[config.mk]
export PLATFORM = asap7
export DESIGN_NAME = pc_sequencer
export DESIGN_NICKNAME = d
export VERILOG_FILES = /design/src/rtl/seq_pkg.sv /design/src/rtl/pc_sequencer_ret_stack.sv /design/src/rtl/pc_sequencer.sv
export SDC_FILE = /design/constraint.sdc
export NUM_CORES = 1
export LEC_CHECK = 0
export ABC_AREA = 1
export BUFFER_PORTS_ARGS = -buffer_cell BUFx4_ASAP7_75t_R
export CAP_MARGIN = 20
export CORE_MARGIN = 1.5
export CORE_UTILIZATION = 25
export CORNER = WC
export CTS_BUF_LIST = BUFx4_ASAP7_75t_R BUFx8_ASAP7_75t_R
export DETAILED_ROUTE_END_ITERATION = 7
export PLACE_DENSITY = 0.41
export SETUP_SLACK_MARGIN = 40.0
export SLEW_MARGIN = 25
export SYNTH_ARGS = -nofsm -noshare
export SYNTH_HDL_FRONTEND = slang
export SYNTH_HIERARCHICAL = 1
export SYNTH_MINIMUM_KEEP_SIZE = 0
export SYNTH_SLANG_ARGS = --single-unit
[constraint.sdc]
# times in ps, capacitances in fF
create_clock -name clk -period 1480 [get_ports clk]
set_input_delay 370 -clock clk [delete_from_list [all_inputs] [get_ports clk]]
set_output_delay 370 -clock clk [all_outputs]
set_load 5 [all_outputs]
[src/rtl/seq_pkg.sv]
// Shared types and opcode constants for the program-counter sequencer.
// Flow-control opcodes live in the top nibble of the instruction word.
package seq_pkg;

  typedef enum logic [2:0] {
    IDLE   = 3'd0,
    FETCH  = 3'd1,
    DECODE = 3'd2,
    EXEC   = 3'd3,
    HALTED = 3'd4,
    FAULT  = 3'd5
  } state_t;

  localparam logic [3:0] OP_JMP  = 4'hC;
  localparam logic [3:0] OP_BRZ  = 4'hB;
  localparam logic [3:0] OP_CALL = 4'hD;
  localparam logic [3:0] OP_RET  = 4'hE;
  localparam logic [3:0] OP_HALT = 4'hF;

endpackage

[src/rtl/pc_sequencer_ret_stack.sv]
// Return-address stack for CALL/RET: a depth counter over a small register file.
// Only the pointer is reset; stale entries are harmless because empty/full gate every access.
module ret_stack #(
  parameter int AW          = 8,
  parameter int STACK_DEPTH = 4
) (
  input  logic          clk,
  input  logic          rst,
  input  logic          push,
  input  logic          pop,
  input  logic [AW-1:0] din,
  output logic [AW-1:0] dout,
  output logic          full,
  output logic          empty
);

  localparam int CW = $clog2(STACK_DEPTH + 1);
  localparam int PW = (STACK_DEPTH > 1) ? $clog2(STACK_DEPTH) : 1;

  logic [CW-1:0] r_count;
  logic [AW-1:0] r_mem [STACK_DEPTH];
  logic [PW-1:0] w_wr_idx;
  logic [PW-1:0] w_rd_idx;

  assign w_wr_idx = r_count[PW-1:0];
  // Top-of-stack sits one below the write slot; modular PW-bit math is exact here.
  assign w_rd_idx = w_wr_idx - PW'(1);
  assign full     = (r_count == CW'(STACK_DEPTH));
  assign empty    = (r_count == '0);
  assign dout     = r_mem[w_rd_idx];

  always_ff @(posedge clk or posedge rst) begin
    if (rst) begin
      r_count <= '0;
    end else if (push && !full) begin
      r_count <= r_count + CW'(1);
    end else if (pop && !empty) begin
      r_count <= r_count - CW'(1);
    end
  end

  always_ff @(posedge clk) begin
    if (push && !full) begin
      r_mem[w_wr_idx] <= din;
    end
  end

endmodule

[src/rtl/pc_sequencer.sv]
// Fetch/decode/dispatch controller that solely drives the program counter.
// Flow control (JMP/BRZ/CALL/RET/HALT) is resolved here; everything else goes to execute.
module pc_sequencer
  import seq_pkg::*;
#(
  parameter int AW          = 8,
  parameter int IW          = 16,
  parameter int STACK_DEPTH = 4
) (
  input  logic          clk,
  input  logic          rst,
  input  logic          run,
  input  logic          halt_req,
  input  logic          zero_flag,
  input  logic [AW-1:0] pc_addr,
  output logic          pc_inc,
  output logic          pc_jmp,
  output logic [AW-1:0] pc_target,
  output logic          imem_req,
  output logic [AW-1:0] imem_addr,
  input  logic          imem_ack,
  input  logic [IW-1:0] imem_data,
  output logic          instr_valid,
  output logic [IW-1:0] instr_out,
  input  logic          exec_done,
  output logic          halted,
  output logic          fault
);

  state_t        r_state;
  state_t        w_state_next;
  state_t        w_fetch_or_halt;
  logic [IW-1:0] r_ir;
  logic [3:0]    w_opcode;
  logic [AW-1:0] w_target;
  logic [AW-1:0] w_ret_addr;
  logic [AW-1:0] w_ret_top;
  logic          w_push;
  logic          w_pop;
  logic          w_full;
  logic          w_empty;

  assign w_opcode   = r_ir[IW-1 -: 4];
  assign w_target   = r_ir[AW-1:0];
  assign w_ret_addr = pc_addr + AW'(1);
  // Every instruction boundary is a potential stop point.
  assign w_fetch_or_halt = halt_req ? HALTED : FETCH;

  ret_stack #(
    .AW          (AW),
    .STACK_DEPTH (STACK_DEPTH)
  ) u_ret_stack (
    .clk   (clk),
    .rst   (rst),
    .push  (w_push),
    .pop   (w_pop),
    .din   (w_ret_addr),
    .dout  (w_ret_top),
    .full  (w_full),
    .empty (w_empty)
  );

  always_comb begin
    w_state_next = r_state;
    pc_inc       = 1'b0;
    pc_jmp       = 1'b0;
    pc_target    = '0;
    w_push       = 1'b0;
    w_pop        = 1'b0;
    case (r_state)
      IDLE:   if (run) w_state_next = w_fetch_or_halt;
      FETCH:  if (imem_ack) w_state_next = DECODE;
      DECODE: begin
        case (w_opcode)
          OP_JMP: begin
            pc_jmp       = 1'b1;
            pc_target    = w_target;
            w_state_next = w_fetch_or_halt;
          end
          OP_BRZ: begin
            pc_jmp       = zero_flag;
            pc_inc       = !zero_flag;
            pc_target    = zero_flag ? w_target : '0;
            w_state_next = w_fetch_or_halt;
          end
          OP_CALL: begin
            if (w_full) begin
              w_state_next = FAULT;
            end else begin
              w_push       = 1'b1;
              pc_jmp       = 1'b1;
              pc_target    = w_target;
              w_state_next = w_fetch_or_halt;
            end
          end
          OP_RET: begin
            if (w_empty) begin
              w_state_next = FAULT;
            end else begin
              w_pop        = 1'b1;
              pc_jmp       = 1'b1;
              pc_target    = w_ret_top;
              w_state_next = w_fetch_or_halt;
            end
          end
          OP_HALT: w_state_next = HALTED;
          default: begin
            pc_inc       = 1'b1;
            w_state_next = EXEC;
          end
        endcase
      end
      EXEC:   if (exec_done) w_state_next = w_fetch_or_halt;
      HALTED: if (run && !halt_req) w_state_next = FETCH;
      FAULT:  w_state_next = FAULT;
      default: w_state_next = IDLE;
    endcase
  end

  always_ff @(posedge clk or posedge rst) begin
    if (rst) begin
      r_state <= IDLE;
      r_ir    <= '0;
    end else begin
      r_state <= w_state_next;
      if (r_state == FETCH && imem_ack) begin
        r_ir <= imem_data;
      end
    end
  end

  // Moore-style requests so an asynchronous reset drops them immediately.
  assign imem_req    = (r_state == FETCH);
  assign imem_addr   = imem_req ? pc_addr : '0;
  assign instr_valid = (r_state == EXEC);
  assign instr_out   = r_ir;
  assign halted      = (r_state == HALTED);
  assign fault       = (r_state == FAULT);

endmodule
==> flow_metrics.env, run 1 <==
export IMPL_crit_type="flip-flop to output pin"
export IMPL_port_buffers=68
export IMPL_slowest_stage="NAND2x2"
export IMPL_synth_cells=378
export IMPL_clockBufferDepth=2
export IMPL_start_util_pct=25.6
export IMPL_dieArea_um2=291
export IMPL_io_pins=69
export IMPL_htreeDepth=2
export IMPL_grt_max_degree=23
export IMPL_critPathRequiredTime_ps=1110
export IMPL_drtPass1Iterations=3
export IMPL_cts_buffers=5
export IMPL_diodes=0
export IMPL_viasPerCell=5.94
export IMPL_synthArstFlopShare_pct=40.7
export IMPL_cts_resized=0
export IMPL_dpl_instance_area_um2=57.6
export IMPL_synth_yosys_seq_area_share_pct=35.8
export IMPL_ys_ff_latch=54
export IMPL_gr_total_overflow=0
export IMPL_yosys_cell_types_count=38
export IMPL_drive_gt1_share_pct=29.0
export IMPL_cts_tree="built"
export IMPL_ys_flop_type="DFFHQNx1"
export IMPL_row_count=51
export IMPL_ctsHoldBuffers=0
export IMPL_p_leak_nw=751
export IMPL_place_congestion=0.523
export IMPL_fin_nets=490
export IMPL_clkSinkCount=54
export IMPL_irDropWorstVdd_v=0.000622
export IMPL_min_period_ps=1005
export IMPL_drt_total_wl_um=1100
export IMPL_crit_path_start_kind="flip-flop"
export IMPL_hp_class="flip-flop to flip-flop"
export IMPL_clk_latency_ps=88
export IMPL_status="finished, final reports clean"
export IMPL_worstMarginPinSlew_ps=192
export IMPL_drtIter0Drc=64
export IMPL_hold_violations=0
export IMPL_dr_total_vias=3334
export IMPL_path_cells="BUFx2, NAND2x2, NOR2x1, INVx1, AND3x1, OAI21x1, OAI22x1, BUFx4"
export IMPL_cp_max_fo=20
export IMPL_synth_area_um2=49.3
export IMPL_clkTransAtPathRegs_ps=47
export IMPL_die_w_um=17.0
export IMPL_fin_hold_ws_ps=79.0
export IMPL_grt_pass1_wl_um=1700
export IMPL_relSlewSlack_pct=40.0
export IMPL_root_buffer="BUFx4"
export IMPL_fill_cells=948
export IMPL_min_period_over_period_pct=67.9
export IMPL_yosys_warnings=33
export IMPL_synthToLayoutAreaGrowth_pct=18.8
export IMPL_final_cell_mix="BUFx4 (73), INVx1 (53), AO21x1 (44)"
export IMPL_slowest_delay_ps=95
export IMPL_drc=0
export IMPL_final_area_um2=58.6
export IMPL_syn_avg_cell_area_um2=0.130
export IMPL_final_common_cell="BUFx4"
export IMPL_slew_violations=0
export IMPL_grt_pass1_vias=3249
export IMPL_core_area_um2=193
export IMPL_cp_data_arrival_time_ps=635
export IMPL_final_setup_viol_count=0
export IMPL_crit_family="simple AND/OR/NAND/NOR gates"
export IMPL_drtAntennaViolNets=0
export IMPL_worst_setup_path_end_kind="output pin"
export IMPL_skew_ps=6.26
export IMPL_track_usage_pct=4.74
export IMPL_power_density_mw_per_mm2=2710
export IMPL_setup_tns_ps=0
export IMPL_hpwl_um=881
export IMPL_post_cts_setup_buffers=0
export IMPL_cap_violations=0
export IMPL_timing_fmax_mhz=995
export IMPL_cp_num_buf_inv=3
export IMPL_post_drt_wl_per_cell_um=1.97
export IMPL_rsz0062_at_grt="false"
export IMPL_die_y_um=17.0
==> final cells by class <==
class                      count  area, um2  share of cell area [%]
timing repair buffer          76       7.84                    13.4
sequential                    54       17.7                    30.1
inverter                      60       2.90                    4.95
multi-input combinational    240       25.6                    43.6
clock inverter                 2      0.190                   0.323
tie                           22      0.962                    1.64
tap                          102       2.97                    5.07
clock buffer                   5      0.510                   0.871
==> per-stage QoR <==
stage | util [%] | total power, mW | cells | worst slack, ps
2_1_floorplan | - | 0.128 | 398 | 580
3_3_place_gp | 29.7 | 0.145 | 548 | 495
3_5_place_dp | 29.9 | 0.145 | 552 | 491
4_1_cts | 30.3 | 0.161 | 559 | 462
5_1_grt | 30.4 | 0.166 | 561 | 433
6_report | 30.4 | 0.159 | 561 | 475
==> worst register-to-register path: stages (launching register included) <==
cell	delay [ps]
DFFASRHQNx1	93
BUFx2	78
NAND2x2	97
NOR2x1	40
INVx1	35
AND3x1	51
AND2x2	48
INVx1	37
OR3x1	78
BUFx3	54
NAND2x1	19
OA21x2	34
==> report_power, final <==
part / total [mW] / switching (mW) / internal [mW]
Clock: 0.0168 / 0.0113 / 0.00548
Combinational: 0.0858 / 0.0519 / 0.0333
Sequential: 0.0561 / 0.0100 / 0.0460
Total: 0.159 / 0.0732 / 0.0848
==> state kept, by name, summed over array words and instances (netlist names) <==
signal and count:
u_ret_stack/r_count 3, r_state 3, u_ret_stack/r_mem 32, instr_out 16
==> synth_stat cells (8+ instances only) <==
library cell | n | area (um2)
INVx1 | 53 | 2.32
DFFHQNx1 | 32 | 9.33
AOI21x1 | 11 | 1.28
NAND2x1 | 33 | 2.89
OA21x2 | 12 | 1.22
OAI22x1 | 14 | 2.04
NOR2x1 | 41 | 3.59
AND3x1 | 23 | 2.01
XOR2x2 | 8 | 1.28
BUFx2 | 9 | 0.656
AO21x1 | 44 | 3.85
DFFASRHQNx1 | 22 | 8.34
AND2x2 | 8 | 0.700
OAI21x1 | 19 | 2.22
==> cell families after synthesis <==
kind of cell	share of synthesized area, %
other cells	0.177
simple gates	26.1
buf+inv	12.2
compound gates	22.8
flops	35.8
xor+xnor	2.96
==> path summary, 6_finish.rpt <==
| kind | start | to | slack [ps] | cells after the start |
|---|---|---|---|---|
| hold reg to reg | u_ret_stack/r_mem[0][0]$_DFFE_PP_ | u_ret_stack/r_mem[0][0]$_DFFE_PP_ | 79 | 1 |
| hold / removal | u_ret_stack/r_mem[0][0]$_DFFE_PP_ | u_ret_stack/r_mem[0][0]$_DFFE_PP_ | 79 | 1 |
| setup / recovery | u_ret_stack/r_count[0]$_DFFE_PP0P_ | pc_target[4] | 475 | 8 |
| min in group asynchronous | rst | u_ret_stack/r_count[0]$_DFFE_PP0P_ | 291 | 2 |
| setup reg to reg | u_ret_stack/r_count[0]$_DFFE_PP0P_ | u_ret_stack/r_mem[3][3]$_DFFE_PP_ | 796 | 11 |
| max in group asynchronous | rst | r_state[1]$_DFFE_PP0P_ | 1093 | 3 |
==> per-layer routing <==
layer	vias up	GRT usage [%]	routed length, um
M6	0	0	0
M7	-	0	0
M5	0	1.62	64
M4	64	1.77	53
M1	1343	-	-
M2	1819	10.7	474
M3	108	9.12	513
(Power assumes the default switching activity.)
==> run 2: changes to the inputs <==
--- a/config.mk
+++ b/config.mk
@@ -13,7 +13,7 @@
 export CORNER = WC
 export CTS_BUF_LIST = BUFx4_ASAP7_75t_R BUFx8_ASAP7_75t_R
 export DETAILED_ROUTE_END_ITERATION = 7
-export PLACE_DENSITY = 0.41
+export PLACE_DENSITY = 0.42
 export SETUP_SLACK_MARGIN = 40.0
 export SLEW_MARGIN = 25
 export SYNTH_ARGS = -nofsm -noshare
==> constraint.sdc (replaced) <==
# times in ps, capacitances in fF
create_clock -name clk -period 910 [get_ports clk]
set_input_delay 227.5 -clock clk [delete_from_list [all_inputs] [get_ports clk]]
set_output_delay 227.5 -clock clk [all_outputs]
set_load 5 [all_outputs]
==> run 2 against run 1 <==
Net effect:
- non-clock buffer count rose by 1
- clock power rose by 85%
- setup slack lost 360 ps
- sequential power grew 63%
- highest routed layer unchanged
==> flow_metrics.env, run 2 (same netlist as run 1, synthesis figures left out) <==
export IMPL_status="finished, final reports clean"
export IMPL_maxUsedRoutingLayer="M5"
export IMPL_wl_m3_um=511
export IMPL_cp_data_arrival_time_ps=566
export IMPL_wl_m4_um=55
export IMPL_htreeDepth=2
export IMPL_place_congestion=0.526
export IMPL_core_area_um2=193
export IMPL_cp_max_fo=9
export IMPL_synthToLayoutAreaGrowth_pct=19.2
export IMPL_hold_violations=0
export IMPL_hp_start="u_ret_stack/r_mem[0][0]$_DFFE_PP_"
export IMPL_drt_total_wl_um=1100
export IMPL_die_y_um=17.0
export IMPL_setup_tns_ps=0
export IMPL_dieArea_um2=291
export IMPL_drtAntennaViolNets=0
export IMPL_power_mw=0.263
export IMPL_die_w_um=17.0
export IMPL_crit_path_start_kind="flip-flop"
export IMPL_post_cts_setup_buffers=0
export IMPL_drive_gt1_share_pct=29.3
export IMPL_cts_tree="built"
export IMPL_setup_ws_ps=116
export IMPL_track_usage_pct=4.73
export IMPL_timing_fmax_mhz=1260
export IMPL_drc=0
export IMPL_hpwl_um=882
export IMPL_clkSinkCount=54
export IMPL_gr_total_overflow=0
export IMPL_slew_violations=0
export IMPL_grt_pass1_wl_um=1720
export IMPL_root_buffer="BUFx4"
export IMPL_min_period_over_period_pct=87.2
export IMPL_final_setup_viol_count=0
export IMPL_skew_ps=5.76
export IMPL_pre_cts_ws_ps=175
export IMPL_clockBufferDepth=2
export IMPL_port_buffers=68
export IMPL_min_period_ps=794
export IMPL_post_drt_wl_per_cell_um=1.96
export IMPL_cts_resized=0
export IMPL_critPathLaunch="u_ret_stack/r_count[1]$_DFFE_PP0P_"
export IMPL_cap_violations=0
export IMPL_r2r_start="u_ret_stack/r_count[1]$_DFFE_PP0P_"
export IMPL_drtIter0Drc=55
export IMPL_grt_max_degree=23
export IMPL_clkTransAtPathRegs_ps=48
export IMPL_regMostFlops="u_ret_stack/r_mem"
export IMPL_p_leak_nw=749
export IMPL_largest_reg_flops=32
export IMPL_power_density_mw_per_mm2=4480
export IMPL_clk_latency_ps=89
export IMPL_io_pins=69
export IMPL_relSlewSlack_pct=31.2
export IMPL_diodes=0
export IMPL_row_count=51
export IMPL_worstMarginPinSlew_ps=220
export IMPL_irDropWorstVdd_v=0.000966
export IMPL_cts_buffers=5
export IMPL_fin_nets=491
export IMPL_crit_type="flip-flop to output pin"
export IMPL_drtPass1Iterations=4
export IMPL_final_cell_mix="BUFx4 (73), INVx1 (53), AO21x1 (44)"
export IMPL_worst_setup_path_end_kind="output pin"
export IMPL_hp_class="flip-flop to flip-flop"
export IMPL_rsz0062_at_grt="false"
export IMPL_critPathRequiredTime_ps=683
export IMPL_wl_m2_um=474
export IMPL_start_util_pct=25.6
export IMPL_ctsHoldBuffers=0
export IMPL_dr_total_vias=3330
export IMPL_final_common_cell="BUFx4"
export IMPL_viasPerCell=5.91
export IMPL_grt_pass1_vias=3272
## run 2: power breakdown
group / switching [mW] / leakage [nW] / internal [mW]
Combinational: 0.0842 / 599 / 0.0559
Sequential: 0.0164 / 136 / 0.0748
Clock: 0.0192 / 15.1 / 0.0119
Total: 0.120 / 749 / 0.143
## run 2: layout make-up
class	instances	area, um2
inverters	60	2.90
repair buffers	77	7.83
clock inverters	2	0.204
clock buffers	6	0.685
multi-input cells	240	25.6
flip-flops and latches	54	17.7
tie cells	22	0.962
well taps	102	2.97
fillers	942	134
## run 2: path summary, 6_finish.rpt
kind	end	slack (ps)	depth (start not counted)
worst max-delay path	pc_target[7]	116	7
worst min-delay path	u_ret_stack/r_mem[0][0]$_DFFE_PP_	77	1
worst max register to register	u_ret_stack/r_mem[3][3]$_DFFE_PP_	254	11
worst min register to register	u_ret_stack/r_mem[0][0]$_DFFE_PP_	77	1
max in group asynchronous	r_state[2]$_DFFE_PP0P_	669	3
min in group asynchronous	u_ret_stack/r_count[1]$_DFFE_PP0P_	151	2
## run 2: through the flow
step	instances	area (um2)	hold slack, ps	util [%]
6_report	563	58.8	76.6	30.5
5_1_grt	563	58.8	80.4	30.5
4_1_cts	560	58.6	77.1	30.4
3_5_place_dp	552	57.7	77.0	29.9
3_3_place_gp	548	57.2	76.3	29.7
2_1_floorplan	398	50.2	74.2	-
## run 2: routing by layer
layer	up-vias	global-route usage (%)
M7	-	0
M6	0	0
M5	0	1.73
M4	55	1.60
M3	115	9.12
M2	1815	10.7
M1	1345	-
## run 2: critical path, stage by stage (launching register included)
cell	delay (ps)
DFFASRHQNx1	154
NAND2x2	61
NOR2x1	26
INVx1	32
AND3x1	50
OAI21x1	59
OAI22x1	37
BUFx4	54
